===== config.mk =====
export PLATFORM = asap7
export DESIGN_NAME = traffic_light_ctrl
export DESIGN_NICKNAME = d
export VERILOG_FILES = /design/src/rtl/traffic_light_ctrl.sv
export SDC_FILE = /design/constraint.sdc
export NUM_CORES = 1
export LEC_CHECK = 0
export BUFFER_PORTS_ARGS = -buffer_cell BUFx2_ASAP7_75t_R
export CAP_MARGIN = 20
export CORE_MARGIN = 1
export CORE_UTILIZATION = 60
export CORNER = BC
export CTS_CLUSTER_SIZE = 40
export DETAILED_ROUTE_END_ITERATION = 12
export GPL_ROUTABILITY_DRIVEN = 1
export PLACE_DENSITY = 0.86
export RECOVER_POWER = 100
export SYNTH_ARGS = -nofsm -noshare
export SYNTH_HDL_FRONTEND = slang
export SYNTH_SLANG_ARGS = --single-unit

===== constraint.sdc =====
# times in ps, capacitances in fF
create_clock -name clk -period 640 [get_ports clk]
set_clock_uncertainty 5 [all_clocks]
set_input_delay 128 -clock clk [delete_from_list [all_inputs] [get_ports clk]]
set_output_delay 128 -clock clk [all_outputs]
set_load 2 [all_outputs]

===== src/rtl/traffic_light_ctrl.sv =====
// Round-robin multi-approach traffic-light controller with pedestrian walk
// phases and emergency pre-emption; every output comes straight from a flop.
module traffic_light_ctrl #(
   parameter int NUM_DIR    = 2,
   parameter int DIR_W      = 3,
   parameter int CNT_W      = 8,
   parameter int GREEN_CYC  = 8,
   parameter int YELLOW_CYC = 3,
   parameter int ALLRED_CYC = 2,
   parameter int WALK_CYC   = 6
) (
   input  logic                   clk,
   input  logic                   reset,
   input  logic [NUM_DIR-1:0]     ped_req,
   input  logic                   emerg_req,
   input  logic [DIR_W-1:0]       emerg_dir,
   output logic [2*NUM_DIR-1:0]   color,
   output logic [NUM_DIR-1:0]     walk,
   output logic [2:0]             action,
   output logic [DIR_W-1:0]       active_dir,
   output logic [CNT_W-1:0]       remaining
);

   typedef enum logic [2:0] {
      PH_ALLRED = 3'd0,
      PH_GREEN  = 3'd1,
      PH_YELLOW = 3'd2,
      PH_WALK   = 3'd3,
      PH_EMERG  = 3'd4
   } phase_t;

   localparam logic [CNT_W-1:0] CNT_ZERO  = {CNT_W{1'b0}};
   localparam logic [CNT_W-1:0] ALLRED_LD = CNT_W'(ALLRED_CYC - 1);
   localparam logic [CNT_W-1:0] GREEN_LD  = CNT_W'(GREEN_CYC - 1);
   localparam logic [CNT_W-1:0] YELLOW_LD = CNT_W'(YELLOW_CYC - 1);
   localparam logic [CNT_W-1:0] WALK_LD   = CNT_W'(WALK_CYC - 1);
   localparam logic [DIR_W-1:0] DIR_ZERO  = {DIR_W{1'b0}};
   localparam logic [DIR_W-1:0] LAST_DIR  = DIR_W'(NUM_DIR - 1);
   localparam logic [DIR_W:0]   NUM_DIR_X = (DIR_W + 1)'(NUM_DIR);

   function automatic logic [NUM_DIR-1:0] dir_onehot(input logic [DIR_W-1:0] d);
      logic [NUM_DIR-1:0] oh;
      for (int i = 0; i < NUM_DIR; i++) begin
         oh[i] = (d == DIR_W'(i));
      end
      return oh;
   endfunction

   phase_t               phase_r, phase_s;
   logic [DIR_W-1:0]     dir_r, dir_s, next_dir_s, emerg_dir_s;
   logic [CNT_W-1:0]     rem_r, rem_s;
   logic [NUM_DIR-1:0]   ped_pend_r, ped_pend_s, ped_clr_s;
   logic [NUM_DIR-1:0]   walk_r, walk_s, lane_s;
   logic [2*NUM_DIR-1:0] color_r, color_s;
   logic [1:0]           lamp_s;
   logic                 emerg_pend_r, emerg_pend_s, done_s;

   // Approach arithmetic: end-of-phase flag, rotation successor, sanitised emergency approach
   always_comb begin
      done_s = (rem_r == CNT_ZERO);
      if (dir_r == LAST_DIR) begin
         next_dir_s = DIR_ZERO;
      end else begin
         next_dir_s = dir_r + DIR_W'(1);
      end
      if ({1'b0, emerg_dir} < NUM_DIR_X) begin
         emerg_dir_s = emerg_dir;
      end else begin
         emerg_dir_s = DIR_ZERO;
      end
   end

   // Phase sequencing: next phase, served approach, timer and request latches
   always_comb begin
      phase_s   = phase_r;
      dir_s     = dir_r;
      rem_s     = rem_r - CNT_W'(1);
      ped_clr_s = {NUM_DIR{1'b0}};
      case (phase_r)
         PH_ALLRED: begin
            if (!done_s) begin
               phase_s = PH_ALLRED;
            end else if (emerg_pend_r || emerg_req) begin
               phase_s = PH_EMERG;
               dir_s   = emerg_dir_s;
               rem_s   = CNT_ZERO;
            end else if (|(ped_pend_r & dir_onehot(next_dir_s))) begin
               phase_s   = PH_WALK;
               dir_s     = next_dir_s;
               rem_s     = WALK_LD;
               ped_clr_s = dir_onehot(next_dir_s);
            end else begin
               phase_s = PH_GREEN;
               dir_s   = next_dir_s;
               rem_s   = GREEN_LD;
            end
         end
         PH_WALK: begin
            if (emerg_req) begin
               phase_s = PH_ALLRED;
               rem_s   = ALLRED_LD;
            end else if (done_s) begin
               phase_s = PH_GREEN;
               rem_s   = GREEN_LD;
            end else begin
               phase_s = PH_WALK;
            end
         end
         PH_GREEN: begin
            // Pre-emption for the approach already green keeps the lamp lit into EMERG
            if (emerg_req && (emerg_dir_s == dir_r)) begin
               phase_s = PH_EMERG;
               rem_s   = CNT_ZERO;
            end else if (emerg_req || done_s) begin
               phase_s = PH_YELLOW;
               rem_s   = YELLOW_LD;
            end else begin
               phase_s = PH_GREEN;
            end
         end
         PH_YELLOW: begin
            if (done_s) begin
               phase_s = PH_ALLRED;
               rem_s   = ALLRED_LD;
            end else begin
               phase_s = PH_YELLOW;
            end
         end
         PH_EMERG: begin
            if (emerg_req) begin
               phase_s = PH_EMERG;
               rem_s   = CNT_ZERO;
            end else begin
               phase_s = PH_YELLOW;
               rem_s   = YELLOW_LD;
            end
         end
         default: begin
            phase_s = PH_ALLRED;
            dir_s   = LAST_DIR;
            rem_s   = ALLRED_LD;
         end
      endcase

      // A request arriving in the same cycle as the clear survives
      ped_pend_s = (ped_pend_r & ~ped_clr_s) | ped_req;
      if (phase_s == PH_EMERG) begin
         emerg_pend_s = 1'b0;
      end else begin
         emerg_pend_s = emerg_pend_r | emerg_req;
      end
   end

   // Lamp and walk decode from the upcoming phase so the outputs can be registered
   always_comb begin
      lane_s = dir_onehot(dir_s);
      case (phase_s)
         PH_GREEN:  lamp_s = 2'b01;
         PH_EMERG:  lamp_s = 2'b01;
         PH_YELLOW: lamp_s = 2'b10;
         default:   lamp_s = 2'b00;
      endcase
      for (int i = 0; i < NUM_DIR; i++) begin
         color_s[2*i +: 2] = lane_s[i] ? lamp_s : 2'b00;
      end
      walk_s = (phase_s == PH_WALK) ? lane_s : {NUM_DIR{1'b0}};
   end

   // State and output registers with synchronous reset
   always_ff @(posedge clk) begin
      if (reset) begin
         phase_r      <= PH_ALLRED;
         dir_r        <= LAST_DIR;
         rem_r        <= ALLRED_LD;
         ped_pend_r   <= {NUM_DIR{1'b0}};
         emerg_pend_r <= 1'b0;
         color_r      <= {(2*NUM_DIR){1'b0}};
         walk_r       <= {NUM_DIR{1'b0}};
      end else begin
         phase_r      <= phase_s;
         dir_r        <= dir_s;
         rem_r        <= rem_s;
         ped_pend_r   <= ped_pend_s;
         emerg_pend_r <= emerg_pend_s;
         color_r      <= color_s;
         walk_r       <= walk_s;
      end
   end

   assign action     = phase_r;
   assign active_dir = dir_r;
   assign remaining  = rem_r;
   assign color      = color_r;
   assign walk       = walk_r;

endmodule


===== asap7_excerpts/config.mk =====
# Excerpt of asap7/config.mk
# The design's config.mk overrides what is set with ?=.
export DONT_USE_CELLS          = *x1p*_ASAP7* *xp*_ASAP7*
export DONT_USE_CELLS          += SDF* ICG*
export PLACE_DENSITY ?= 0.60
export MIN_ROUTING_LAYER       ?= M2
export MIN_CLK_ROUTING_LAYER   ?= M4
export MAX_ROUTING_LAYER       ?= M7

===== asap7_excerpts/tech.lef =====
# Excerpt of asap7/lef/asap7_tech_1x_201209.lef
LAYER M2
  TYPE ROUTING ;
  DIRECTION HORIZONTAL ;
  WIDTH 0.018 ;
  PITCH 0.045 0.036 ;
END M2
LAYER M3
  TYPE ROUTING ;
  DIRECTION VERTICAL ;
  PITCH 0.036 ;
  WIDTH 0.018 ;
END M3
LAYER M4
  TYPE ROUTING ;
  DIRECTION HORIZONTAL ;
  PITCH 0.048 ;
  WIDTH 0.024 ;
END M4
LAYER M5
  TYPE ROUTING ;
  DIRECTION VERTICAL ;
  PITCH 0.048 ;
  WIDTH 0.024 ;
END M5
LAYER M6
  TYPE ROUTING ;
  DIRECTION HORIZONTAL ;
  PITCH 0.064 ;
  WIDTH 0.032 ;
END M6
LAYER M7
  TYPE ROUTING ;
  DIRECTION VERTICAL ;
  PITCH 0.064 ;
  WIDTH 0.032 ;
  TYPE ROUTING ;
  DIRECTION VERTICAL ;
END M7
# Excerpt of asap7/lef/asap7sc7p5t_28_R_1x_220121a.lef
SITE asap7sc7p5t
  CLASS CORE ;
  SIZE 0.054 BY 0.270 ;
END asap7sc7p5t

===== asap7_excerpts/setRC.tcl =====
# Excerpt of asap7/setRC.tcl
# Resistance in kohm and capacitance in fF, per um of wire. Final timing uses extracted values instead.
set_layer_rc -layer M2 -resistance 4.62311E-02 -capacitance 1.84542E-01
set_layer_rc -layer M3 -resistance 3.63251E-02 -capacitance 1.53955E-01
set_layer_rc -layer M4 -resistance 2.03083E-02 -capacitance 1.89434E-01
set_layer_rc -layer M5 -resistance 1.93005E-02 -capacitance 1.71593E-01
set_layer_rc -layer M6 -resistance 1.18619E-02 -capacitance 1.76146E-01
set_layer_rc -layer M7 -resistance 1.25311E-02 -capacitance 1.47030E-01
set_wire_rc -signal -resistance 3.23151E-02 -capacitance 1.73323E-01
set_wire_rc -clock -resistance 5.13971E-02 -capacitance 1.44549E-01

===== asap7_excerpts/cells.lib =====
/* Parts of the Liberty data used for synthesis and timing (excerpt, values as in the source).
   Cells: for some kinds of gate, the type with the most total area after synthesis of run 1. Some
   cells of the worst setup path after layout of run 1 are included. Delay tables are given for some
   arcs of that path. Further tables are examples, with their first few index points only. All files
   have the units and conditions of the first. Everything else is left out. */
/* asap7/lib/NLDM/asap7sc7p5t_INVBUF_RVT_FF_nldm_220122.lib.gz */
library (asap7sc7p5t_INVBUF_RVT_FF_nldm_211120) {
  delay_model : table_lookup;
  capacitive_load_unit (1,ff);
  leakage_power_unit : "1pW";
  time_unit : "1ps";
  voltage_unit : "1V";
  nom_temperature : 0;
  nom_voltage : 0.77;
  operating_conditions (PVT_0P77V_0C) {
    process : 1;
    temperature : 0;
    voltage : 0.77;
  }
  lu_table_template (delay_template_7x7_x1) {
    variable_1 : input_net_transition;
    variable_2 : total_output_net_capacitance;
  }
  cell (BUFx2_ASAP7_75t_R) {
    area : 0.0729;
    pin (Y) {
      direction : output;
      function : "A";
      timing () {
        related_pin : "A";
        timing_sense : positive_unate;
        timing_type : combinational;
        cell_rise (delay_template_7x7_x1) {
          index_1 ("5, 10, 20, 40, 80, 160, 320");
          index_2 ("1.44, 2.88, 5.76, 11.52, 23.04, 46.08, 92.16");
          values ( \
            "12.833, 15.1458, 19.2469, 27.0069, 42.2618, 72.6543, 133.354", \
            "14.375, 16.6819, 20.7855, 28.5441, 43.7948, 74.1835, 134.892", \
            "17.1077, 19.4002, 23.4934, 31.2509, 46.5124, 76.8973, 137.61", \
            "20.8177, 23.184, 27.2907, 35.1222, 50.3904, 80.7705, 141.482", \
            "25.6039, 28.1015, 32.3042, 40.0777, 55.4388, 85.8452, 146.558", \
            "31.6728, 34.398, 38.8072, 46.5747, 61.8341, 92.0182, 152.527", \
            "38.4882, 41.6179, 46.4592, 54.3858, 69.8277, 100.137, 160.306" \
          );
        }
      }
    }
    pin (A) {
      direction : input;
      capacitance : 0.577042;
    }
  }
  cell (INVx1_ASAP7_75t_R) {
    area : 0.04374;
    leakage_power () {
      value : 32.6162;
    }
    pin (Y) {
      direction : output;
      function : "!A";
      timing () {
        related_pin : "A";
        timing_sense : negative_unate;
        timing_type : combinational;
        cell_rise (delay_template_7x7_x1) {
          index_1 ("5, 10, 20, 40, 80, 160, 320");
          index_2 ("0.72, 1.44, 2.88, 5.76, 11.52, 23.04, 46.08");
          values ( \
            "5.14806, 7.10554, 10.9386, 18.4988, 33.611, 63.8098, 124.057", \
            "6.61307, 8.77241, 12.5882, 20.1878, 35.2695, 65.3812, 125.717", \
            "8.68634, 11.5546, 16.0743, 23.6779, 38.7117, 68.7532, 129.057", \
            "11.5826, 15.3862, 21.4407, 30.6086, 45.8807, 76.0423, 136.01", \
            "15.5679, 20.7902, 28.861, 41.2033, 59.6935, 89.9615, 149.886", \
            "21.3729, 28.3053, 39.0587, 55.8996, 80.5968, 117.616, 178.899", \
            "30.1036, 39.2435, 53.6985, 75.924, 109.691, 159.007, 233.942" \
          );
        }
      }
    }
    pin (A) {
      direction : input;
      capacitance : 0.683716;
    }
  }
}
/* asap7/lib/NLDM/asap7sc7p5t_SIMPLE_RVT_FF_nldm_211120.lib.gz */
library (asap7sc7p5t_SIMPLE_RVT_FF_nldm_250407) {
  power_lut_template (power_template_7x7) {
    variable_1 : input_transition_time;
    variable_2 : total_output_net_capacitance;
  }
  cell (NOR2x1_ASAP7_75t_R) {
    area : 0.08748;
    cell_leakage_power : 45.8729;
    leakage_power () {
      value : 45.8729;
    }
    pin (Y) {
      direction : output;
      function : "(!A * !B)";
      internal_power () {
        related_pin : "B";
        rise_power (power_template_7x7) {
          index_1 ("5, 10, 20");
          index_2 ("0.72, 1.44, 2.88");
          values ( \
            "0.582777, 0.596245, 0.607077", \
            "0.567803, 0.578972, 0.593691", \
            "0.565157, 0.570824, 0.580211" \
          );
        }
      }
    }
    pin (A) {
      direction : input;
      capacitance : 1.08944;
    }
    pin (B) {
      direction : input;
      capacitance : 1.10419;
    }
  }
}
/* asap7/lib/NLDM/asap7sc7p5t_SEQ_RVT_FF_nldm_220123.lib */
library (asap7sc7p5t_SEQ_RVT_FF_nldm_220123) {
  lu_table_template (delay_template_7x7) {
    variable_1 : input_net_transition;
    variable_2 : total_output_net_capacitance;
  }
  power_lut_template (passive_power_template_7x1) {
    variable_1 : input_transition_time;
  }
  cell (DFFHQNx1_ASAP7_75t_R) {
    area : 0.2916;
    leakage_power () {
      value : 150.698;
    }
    pin (QN) {
      direction : output;
      function : "IQN";
      timing () {
        related_pin : "CLK";
        timing_sense : non_unate;
        timing_type : rising_edge;
        cell_fall (delay_template_7x7) {
          index_1 ("5, 10, 20, 40, 80, 160, 320");
          index_2 ("0.72, 1.44, 2.88, 5.76, 11.52, 23.04, 46.08");
          values ( \
            "32.221, 35.789, 41.5655, 50.4255, 65.2031, 92.4605, 145.878", \
            "33.746, 37.3171, 43.095, 51.954, 66.7169, 93.9906, 147.409", \
            "36.461, 40.0331, 45.8049, 54.6668, 69.46, 96.7046, 150.123", \
            "40.3932, 43.9543, 49.7248, 58.5865, 73.3693, 100.627, 154.045", \
            "45.564, 49.1282, 54.8955, 63.7651, 78.5317, 105.809, 159.231", \
            "52.3004, 55.8437, 61.6145, 70.4879, 85.2735, 112.537, 165.966", \
            "60.604, 64.1543, 69.9242, 78.7897, 93.5819, 120.861, 174.31" \
          );
        }
      }
    }
    pin (CLK) {
      direction : input;
      capacitance : 0.52201;
      internal_power () {
        when : "(!D * !QN)";
        fall_power (passive_power_template_7x1) {
          index_1 ("5, 10");
          values ( \
            "0.729938, 0.724046" \
          );
        }
      }
    }
    pin (D) {
      direction : input;
      capacitance : 0.62135;
    }
    ff (IQN,IQNN) {
      clocked_on : "CLK";
      next_state : "!D";
    }
  }
}

The excerpt's cells in the synthesized netlist of run 1 --
Instances and area:
- DFFHQNx1 | count 23, area of all instances 6.707 µm²
- NOR2x1 | count 14, area of all instances 1.225 µm²
- INVx1 | count 27, area of all instances 1.181 µm²
- BUFx2 | count 2, area of all instances 0.146 µm²
- other types (31) | count 102, area of all instances 11.227 µm²
- total | count 168, area of all instances 20.485 µm²

Cell delays on the worst setup path of the routed design of run 1 --
With extracted wires. A load is pins plus wire; the timer also models wire resistance, so a delay can differ from the table's value at that load.
Start of the path: path type register to output, launch clock arrival 36.0 ps
Arc by arc:
- DFFHQNx1 | timing arc CLK -> QN, transitions rise -> fall, wire delay to the input 0.0 ps, slew at the input 28.9 ps, load capacitance 10.13 fF, arc delay 66.9 ps
- INVx1 | timing arc A -> Y, transitions fall -> rise, wire delay to the input 1.2 ps, slew at the input 62.7 ps, load capacitance 3.91 fF, arc delay 29.4 ps
- BUFx2 | timing arc A -> Y, transitions rise -> rise, wire delay to the input 0.4 ps, slew at the input 38.6 ps, load capacitance 2.31 fF, arc delay 21.9 ps
At the end point: arrival time 155.9 ps, required time 507.0 ps, slack 351.1 ps

==> results.toml, run 1 <==
[global_route]
grt_usage_pct = 7.74
grt_overflow = 0
global_route_wire_length_before_repair_um = 604
grt_pass1_vias = 1432
grt_max_degree = 14

[sta]
layout_min_cycle_time_ps = 289
grt_setup_unrepaired = "no"
relSlewSlack_pct = 78.3
total_setup_violations_reported_at_the_end_of_the_flow = 0
finalHoldViolCount = 0
finalSetupTns_ps = 0
part_of_the_cycle_the_worst_path_needs_pct = 45.1
max_freq_ghz = 3.46
worst_slew_pin_slew_ps = 69.5
finalMaxSlewViolations = 0

[floorplanning]
die_width_um = 7.84
start_util_pct = 62.5
dieHeight_um = 7.84
placeableCoreArea_sq_um = 32.8
fp-row-count = 21
design.portCount = 28
die_area_sq_um = 61.5

[pwr]
seq_power_share_pct = 34.2
power.share.switching_pct = 39.8
power_density_mw_per_mm2 = 12300
report.power.total_mw = 0.286
power.ir.vdd_worst_uv = 6070
power.combinational.fraction_pct = 53.9
leakage_nw = 15.0
power_report.internal_total_mw = 0.172
power.clock.fraction_pct = 11.9
switching_power_mw = 0.114

[clocking]
skew_pair_late_insertion_delay_ps = 36
cts_buffers = 3
post-cts-setup-buffers = 0
cts-root-buf = "BUFx2_ASAP7_75t_R"
clk_path_buf_depth = 2
clock_sink_count = 23
clkTransAtPathRegs_ps = 29
cts_htree_levels = 1
cts_hold_repair_buffers = 0
cts-resized-gates = 0
cts_tree = "done"

[setup_path]
required_ps = 507
worst-endpoint-arrival_ps = 156
critical_path.max_fanout = 12
critical_path_sink_type = "output pin"
crit_path_launch_type = "flop"
worst-setup-path-type = "flop to output pin"

[synth]
flops_latches_synth = 23
synthDistinctLibCells = 35
synthCells = 168
postSynth.asyncResetShare_pct = 0
netlist_area_sq_um = 20.5
synthesis.nets = 176
ys_dominant_reg_cell = "DFFHQNx1_ASAP7_75t_R"
synth.yosys.warnings = 1
synth.avg_cell_area_sq_um = 0.122
synth-seq-area-share_pct = 32.7

[cells_and_area]
fin_util_pct = 71.2
antenna_cells_inserted = 0
final_nets = 201
syn_to_final_growth_pct = 13.9
final_cell_count_no_fill = 234
layout-drive-gt1-share_pct = 38.5

[worst_hold_path]
hp-class = "flop to flop"

[drt]
drt-initial-drc-count = 10
drt-wirelength-per-cell_um = 1.58
drc = 0
ant_nets = 0
num_vias = 1524
post_drt_via_cell_ratio = 6.51
detail_route.first_pass.iterations = 2
totalWireLength_um = 369

[placement]
dp.cells = 230
gp_congestion = 0.484
io_buffers = 27
place.detailed.hpwl_um = 291

[job]
cap_violations = 0

[outcome]
status = "finished, final reports clean"
[registers in the layout (all words and copies together) (netlist names)]
signal and cells:
remaining 8, emerg_pend_r 1, active_dir 3, walk 2, color 4, action 3, ped_pend_r 2
[power by group through the flow]
stage	logic [mW]	registers [mW]	clock network [mW]
6_report	0.154	0.0979	0.0340
4_1_cts	0.155	0.0979	0.0342
2_1_floorplan	0.142	0.0930	0
5_1_grt	0.161	0.0990	0.0356
3_3_place_gp	0.153	0.100	0
3_5_place_dp	0.155	0.100	0
[per-layer routing]
metal,track usage (%),wire (um)
M5,2.09,12
M2,15.3,127
M3,17.2,194
M7,0,0
M4,3.06,35
M6,0,0
[final cells by class]
type	instances	area, sq um
Timing Repair Buffer	27	1.97
Sequential cell	23	6.71
Multi-Input combinational cell	111	11.8
Inverter	27	1.18
Fill cell	166	9.43
Tap cell	42	1.22
Clock buffer	4	0.452
[critical path, stage by stage, from the launching register on]
cell and delay, ps:
DFFHQNx1_ASAP7_75t_R 67, INVx1_ASAP7_75t_R 29, BUFx2_ASAP7_75t_R 22
[cell usage in the layout, fill, tap and decap left out, types with 2 or more instances in the layout]
master and n:
AND2x2_ASAP7_75t_R 13, AND3x1_ASAP7_75t_R 9, AND4x1_ASAP7_75t_R 3, AND5x2_ASAP7_75t_R 2
AO21x1_ASAP7_75t_R 6, AO32x1_ASAP7_75t_R 2, AOI21x1_ASAP7_75t_R 4, BUFx2_ASAP7_75t_R 30
DFFHQNx1_ASAP7_75t_R 23, INVx1_ASAP7_75t_R 27, NAND2x1_ASAP7_75t_R 11, NOR2x1_ASAP7_75t_R 14
OA211x2_ASAP7_75t_R 5, OA21x2_ASAP7_75t_R 11, OA22x2_ASAP7_75t_R 2, OAI21x1_ASAP7_75t_R 2
OR2x2_ASAP7_75t_R 3, OR3x1_ASAP7_75t_R 7, OR4x1_ASAP7_75t_R 3, XNOR2x2_ASAP7_75t_R 3
[Yosys cell counts (3+ instances only)]
master	number	area, sq um
XNOR2x2_ASAP7_75t_R	3	0.481
OR3x1_ASAP7_75t_R	6	0.525
AND2x2_ASAP7_75t_R	12	1.05
NAND2x1_ASAP7_75t_R	11	0.962
NOR2x1_ASAP7_75t_R	14	1.22
OA21x2_ASAP7_75t_R	11	1.12
INVx1_ASAP7_75t_R	27	1.18
AO21x1_ASAP7_75t_R	6	0.525
DFFHQNx1_ASAP7_75t_R	23	6.71
AND3x1_ASAP7_75t_R	9	0.787
OA211x2_ASAP7_75t_R	5	0.583
OR2x2_ASAP7_75t_R	3	0.262
AND4x1_ASAP7_75t_R	3	0.306
OR4x1_ASAP7_75t_R	3	0.306
AOI21x1_ASAP7_75t_R	4	0.467
[stage by stage]
stage                     hold WS (ps)  instance area, sq um  setup WS (ps)
after floorplan                   45.1                  20.5            339
final                             43.6                  23.3            351
after CTS                         44.1                  23.4            351
after detailed placement          43.0                  22.9            324
after global placement            43.0                  22.9            325
after global routing              46.0                  23.3            344
[worst paths after layout]
check,startpoint,cells after the start,slack (ps),end
worst min register to register,remaining[7]$_SDFF_PP0_,2,44,remaining[7]$_SDFF_PP0_
worst max register to register,action[2]$_SDFF_PP0_,6,408,color[2]$_SDFF_PP0_
worst min-delay path,remaining[7]$_SDFF_PP0_,2,44,remaining[7]$_SDFF_PP0_
worst max-delay path,active_dir[0]$_SDFF_PP1_,2,351,active_dir[0]
[logic make-up (layout without fill, tap and decap cells)]
| kind of cell | after synthesis | after routing | share of synthesized area, % |
|---|---|---|---|
| simple gates | 72 | 72 | 35.3 |
| flops | 23 | 23 | 32.7 |
| compound gates | 36 | 36 | 20.3 |
| buf+inv | 34 | 58 | 9.32 |
| xor+xnor | 3 | 3 | 2.35 |
No activity file was read; power rests on OpenSTA's default activity.
==> run 2, diff against run 1 <==
--- a/config.mk
+++ b/config.mk
@@ -8,12 +8,12 @@
 export BUFFER_PORTS_ARGS = -buffer_cell BUFx2_ASAP7_75t_R
 export CAP_MARGIN = 20
 export CORE_MARGIN = 1
-export CORE_UTILIZATION = 60
+export CORE_UTILIZATION = 50
 export CORNER = BC
 export CTS_CLUSTER_SIZE = 40
 export DETAILED_ROUTE_END_ITERATION = 12
 export GPL_ROUTABILITY_DRIVEN = 1
-export PLACE_DENSITY = 0.86
+export PLACE_DENSITY = 0.77
 export RECOVER_POWER = 100
 export SYNTH_ARGS = -nofsm -noshare
 export SYNTH_HDL_FRONTEND = slang
==> constraint.sdc (replaced) <==
# times in ps, capacitances in fF
create_clock -name clk -period 265 [get_ports clk]
set_clock_uncertainty 5 [all_clocks]
set_input_delay 53 -clock clk [delete_from_list [all_inputs] [get_ports clk]]
set_output_delay 53 -clock clk [all_outputs]
set_load 2 [all_outputs]
==> results.toml, run 2 (same netlist as run 1, synthesis figures left out) <==
[worst_hold_path]
min_path_cells = 2
hp-class = "primary input to flop"

[setup_path]
crit_path_launch_type = "flop"
critical_path_s_largest_stage_delay_ps = 54
worst-endpoint-arrival_ps = 260
crit_cells = 6
critical_path.max_fanout = 8
required_ps = 288
critical_path_sink_type = "flop"
critPathTopFamily = "simple AND/OR/NAND/NOR gates"
cp_cell_sequence = "AND5x1 > AND5x2 > NOR3x1 > AO21x1 > OR3x1 > NOR2x1"
worst-setup-path-type = "flop to flop"
cpMaxStageDelayCell = "DFFHQNx1_ASAP7_75t_R"
worstPathBufferInverterCount = 0
r2r.worst_path.cells = 6

[drt]
post_drt_via_cell_ratio = 6.31
detail_route.first_pass.iterations = 2
drt-wirelength-per-cell_um = 1.60
totalWireLength_um = 384
num_vias = 1515
drt-initial-drc-count = 48
drc = 0
ant_nets = 0

[global_route]
grt_overflow = 0
m2_resource_use_gr_pct = 13.4
grt_pass1_vias = 1522
global_route.peak_usage_layer = "M3"
grt.m4_usage_pct = 2.76
grt_usage_pct = 7.26
grt_max_degree = 14
grt_util_m3_pct = 16.4
global_route_wire_length_before_repair_um = 639

[floorplanning]
placeableCoreArea_sq_um = 39.6
die_width_um = 8.40
fp-row-count = 23
die_area_sq_um = 70.6
design.portCount = 28
start_util_pct = 51.8
dieHeight_um = 8.40

[clocking]
skew_pair_late_insertion_delay_ps = 37
clk_path_buf_depth = 2
clock_sink_count = 23
cts-resized-gates = 0
post-cts-setup-buffers = 0
cts-root-buf = "BUFx2_ASAP7_75t_R"
clkTransAtPathRegs_ps = 30
cts_buffers = 3
cts_htree_levels = 1
cts_hold_repair_buffers = 0
cts_tree = "done"

[sta]
worst_slew_pin_slew_ps = 73.8
finalSetupTns_ps = 0
layout_min_cycle_time_ps = 238
grt_setup_unrepaired = "no"
max_freq_ghz = 4.21
finalHoldViolCount = 0
hold-worst-slack_ps = 23.0
relSlewSlack_pct = 77.0
part_of_the_cycle_the_worst_path_needs_pct = 89.7
finalMaxSlewViolations = 0
total_setup_violations_reported_at_the_end_of_the_flow = 0

[cells_and_area]
mostFrequentLayoutCells = "32 x BUFx2_ASAP7_75t_R, 27 x INVx1_ASAP7_75t_R, 23 x DFFHQNx1_ASAP7_75t_R"
antenna_cells_inserted = 0
layout-drive-gt1-share_pct = 38.1
final_cell_count_no_fill = 240
most_common_cell_after_layout_fill_and_taps_aside = "BUFx2_ASAP7_75t_R"
syn_to_final_growth_pct = 14.5
final_nets = 203
stdcell_area_sq_um = 23.5
fillers = 229
number_of_flip_flops_under_the_largest_register_name = 8

[pwr]
power.clock.fraction_pct = 12.0
seq_power_share_pct = 33.1
power_report.internal_total_mw = 0.416
switching_power_mw = 0.277
power_density_mw_per_mm2 = 29600
report.power.total_mw = 0.694
power.combinational.fraction_pct = 55.0
power.share.switching_pct = 40.0
power.ir.vdd_worst_uv = 6580
leakage_nw = 15.2

[placement]
dp.cells = 236
io_buffers = 27
gp_congestion = 0.497
place.detailed.hpwl_um = 310
post_dp_cell_area_sq_um = 23.2

[outcome]
status = "finished, final reports clean"

[job]
cap_violations = 0
## run 2: layout make-up
class / instances / area (sq um) / area share (%)
inverters: 27 / 1.18 / 5.03
clock buffers: 4 / 0.452 / 1.93
repair buffers: 29 / 2.11 / 9.01
well taps: 46 / 1.34 / 5.72
flip-flops and latches: 23 / 6.71 / 28.6
multi-input cells: 111 / 11.7 / 49.7
## run 2: worst paths after layout
| path | endpoint | from | slack, ps |
|---|---|---|---|
| max reg2reg | color[2]$_SDFF_PP0_ | remaining[0]$_SDFF_PP1_ | 27 |
| min reg2reg | remaining[7]$_SDFF_PP0_ | remaining[7]$_SDFF_PP0_ | 44 |
| min | ped_pend_r[0]$_SDFF_PP0_ | ped_req[0] | 23 |
| max | color[2]$_SDFF_PP0_ | remaining[0]$_SDFF_PP1_ | 27 |
## run 2: metrics by stage
stage                     worst slack [ps]  util [%]
final                                 27.2      59.3
after global routing                  20.7      59.3
after CTS                             34.2      59.9
after detailed placement              23.4      58.7
after global placement                26.0      58.7
after floorplan                       38.7         -
## run 2: worst register-to-register path, stage by stage (launching register included)
cell and delay (ps):
DFFHQNx1_ASAP7_75t_R 54, AND5x1_ASAP7_75t_R 42, AND5x2_ASAP7_75t_R 43, NOR3x1_ASAP7_75t_R 24, AO21x1_ASAP7_75t_R 22, OR3x1_ASAP7_75t_R 30, NOR2x1_ASAP7_75t_R 10
## run 2: power groups by stage
stage,Combinational (mW),Sequential [mW],Clock [mW]
floorplan,0.344,0.225,0
global placement,0.382,0.236,0
detailed placement,0.385,0.237,0
CTS,0.386,0.232,0.0839
global route,0.398,0.232,0.0877
finish,0.381,0.230,0.0829
## run 2: metal layers
metal,wire (um),share of wire [%]
M2,136,35
M3,202,53
M4,31,8.1
M5,13,3.4
M6,0,0
M7,0,0
==> run 3, diff against run 2 <==
--- a/config.mk
+++ b/config.mk
@@ -5,10 +5,11 @@
 export SDC_FILE = /design/constraint.sdc
 export NUM_CORES = 1
 export LEC_CHECK = 0
+export ABC_AREA = 1
 export BUFFER_PORTS_ARGS = -buffer_cell BUFx2_ASAP7_75t_R
 export CAP_MARGIN = 20
 export CORE_MARGIN = 1
-export CORE_UTILIZATION = 50
+export CORE_UTILIZATION = 51
 export CORNER = BC
 export CTS_CLUSTER_SIZE = 40
 export DETAILED_ROUTE_END_ITERATION = 12
==> constraint.sdc (replaced) <==
# times in ps, capacitances in fF
create_clock -name clk -period 265 [get_ports clk]
set_clock_uncertainty 5 [all_clocks]
set_input_delay 26.5 -clock clk [delete_from_list [all_inputs] [get_ports clk]]
set_output_delay 26.5 -clock clk [all_outputs]
set_load 2 [all_outputs]
==> results.toml, run 3 <==
[pwr]
power.ir.vdd_worst_uv = 10400
leakage_nw = 15.3
power_density_mw_per_mm2 = 37200
report.power.total_mw = 0.934

[synth]
netlist_area_sq_um = 21.6
synthesis.nets = 195
flops_latches_synth = 23
yosys.area.top_type = "DFFHQNx1_ASAP7_75t_R"
synth-seq-area-share_pct = 31.1
synthDistinctLibCells = 28
synth.cells.most_frequent = "33 x INVx1_ASAP7_75t_R, 25 x NAND2x1_ASAP7_75t_R, 24 x NOR2x1_ASAP7_75t_R"
synth.top_cell.area_share_pct = 31.1
netlist_top_cells_area = "DFFHQNx1_ASAP7_75t_R 31%, NAND2x1_ASAP7_75t_R 10%, NOR2x1_ASAP7_75t_R 9.7%, AOI21x1_ASAP7_75t_R 7.6%, OAI21x1_ASAP7_75t_R 7.6%"
synth.yosys.warnings = 1
postSynth.asyncResetShare_pct = 0
synth.avg_cell_area_sq_um = 0.115
ys_dominant_reg_cell = "DFFHQNx1_ASAP7_75t_R"
synthCells = 187
synth_most_common_cell = "INVx1_ASAP7_75t_R"

[sta]
worst_slew_pin_slew_ps = 57.8
finalMaxSlewViolations = 0
part_of_the_cycle_the_worst_path_needs_pct = 87.8
layout_min_cycle_time_ps = 233
grt_setup_unrepaired = "no"
finalSetupTns_ps = 0
finalHoldViolCount = 0
max_freq_ghz = 4.30
hold-worst-slack_ps = 7.32
total_setup_violations_reported_at_the_end_of_the_flow = 0
final_critical_path_setup_slack_ps = 32.3
relSlewSlack_pct = 81.9

[clocking]
clkTransAtPathRegs_ps = 32
cts-resized-gates = 0
clk_path_buf_depth = 2
cts_htree_levels = 1
cts-root-buf = "BUFx2_ASAP7_75t_R"
cts_buffers = 3
cts_hold_repair_buffers = 3
skew_pair_late_insertion_delay_ps = 37
post-cts-setup-buffers = 0
cts_tree = "done"
clock_sink_count = 23

[outcome]
status = "finished, final reports clean"

[job]
cap_violations = 0

[setup_path]
worstPathBufferInverterCount = 1
crit_path_launch_type = "flop"
worst-setup-path-type = "flop to flop"
critical_path_s_largest_stage_delay_ps = 56
worst-endpoint-arrival_ps = 256
critical_path.max_fanout = 8
critPathTopFamily = "simple AND/OR/NAND/NOR gates"
required_ps = 288
critical_path_sink_type = "flop"
cpMaxStageDelayCell = "DFFHQNx1_ASAP7_75t_R"
critical-path-top-cell-by-count = "NOR2x1_ASAP7_75t_R"
cp_cell_sequence = "NAND2x2 > NOR2x1 > NAND2x2 > INVx6 > NAND3x1 > NOR2x1 > NOR2x1 > AOI21x1 > NOR2x1"

[floorplanning]
placeableCoreArea_sq_um = 40.2
design.portCount = 28
dieHeight_um = 8.51
start_util_pct = 53.7
fp-row-count = 23
die_area_sq_um = 72.4
die_width_um = 8.51

[cells_and_area]
number_of_flip_flops_under_the_largest_register_name = 8
antenna_cells_inserted = 0
syn_to_final_growth_pct = 16.3
final_nets = 226
stdcell_area_sq_um = 25.1
fillers = 240
final_cell_count_no_fill = 263
mostFrequentLayoutCells = "35 x INVx1_ASAP7_75t_R, 33 x BUFx2_ASAP7_75t_R, 27 x NOR2x1_ASAP7_75t_R"
multi_input_comb_area_sq_um = 12.4
most_common_cell_after_layout_fill_and_taps_aside = "INVx1_ASAP7_75t_R"
layout-drive-gt1-share_pct = 27.6
fin_util_pct = 62.4
ff_latch_area_sq_um = 6.71

[global_route]
grt_max_degree = 15
global_route_wire_length_before_repair_um = 642
grt_pass1_vias = 1493
grt_usage_pct = 7.16
grt_overflow = 0

[drt]
drt-wirelength-per-cell_um = 1.43
ant_nets = 0
wl_m3_um = 195
drc = 0
totalWireLength_um = 376
post_drt_via_cell_ratio = 5.79
dr_wl_m4_um = 23
drt-initial-drc-count = 6
num_vias = 1522
detail_route.first_pass.iterations = 2
routedLengthm2_um = 141
maxUsedRoutingLayer = "M5"

[placement]
place.detailed.hpwl_um = 316
io_buffers = 27
post_dp_cell_area_sq_um = 24.6
gp_congestion = 0.510
post-place-ws_ps = 51.5
dp.cells = 256

[worst_hold_path]
hp-class = "primary input to flop"
run 3: cell types whose count changed after synthesis, moves of 4 or more:
| cell | change |
|---|---|
| AOI21x1_ASAP7_75t_R | +10 |
| INVx1_ASAP7_75t_R | +6 |
| NAND2x1_ASAP7_75t_R | +14 |
| NOR2x1_ASAP7_75t_R | +10 |
| NOR2x2_ASAP7_75t_R | +4 |
| OA21x2_ASAP7_75t_R | -7 |
| OAI21x1_ASAP7_75t_R | +12 |
| OR3x1_ASAP7_75t_R | -5 |
run 3: cell type report:
cell class / count / area share (%)
clock buffers: 4 / 2.61
inverters: 38 / 7.26
multi-input cells: 122 / 49.4
flip-flops and latches: 23 / 26.7
well taps: 46 / 5.34
repair buffers: 30 / 8.71
run 3: kinds of logic (layout without fill, tap and decap cells):
family / after synthesis / after routing / synth area share [%]
DFF: 23 / 23 / 31.1
xor gates and xnor gates: 3 / 3 / 2.23
AOI/OAI and AO/OA: 43 / 43 / 22.8
and+or+nand+nor: 76 / 76 / 33.8
buffers and inverters: 42 / 72 / 10.1
run 3: worst reg2reg max path: cells and delay by family (launching register included):
family	cells	stage delay, ps
buffers and inverters	1	12
AND/OR/NAND/NOR	7	139
AO/OA/AOI/OAI	1	12
flip-flops	1	56
run 3: final timing paths:
kind                              to  depth (start not counted)               startpoint  slack (ps)
max              color[2]$_SDFF_PP0_                          9  remaining[0]$_SDFF_PP1_          32
min             action[1]$_SDFF_PP0_                          3                    reset           7
max reg2reg      color[2]$_SDFF_PP0_                          9  remaining[0]$_SDFF_PP1_          32
min reg2reg  emerg_pend_r$_SDFF_PP0_                          2  emerg_pend_r$_SDFF_PP0_          45
run 3: metal layers:
layer	GRT usage, %	vias to the layer above
M6	0	0
M7	0	-
M3	15.7	61
M4	1.79	18
M5	2.50	0
M1	-	639
M2	14.5	804
run 3: power by group:
group | total [mW] | switching, mW | internal (mW)
registers | 0.253 | 0.0535 | 0.199
clock network | 0.111 | 0.0453 | 0.0659
logic | 0.570 | 0.350 | 0.220
total | 0.934 | 0.448 | 0.485
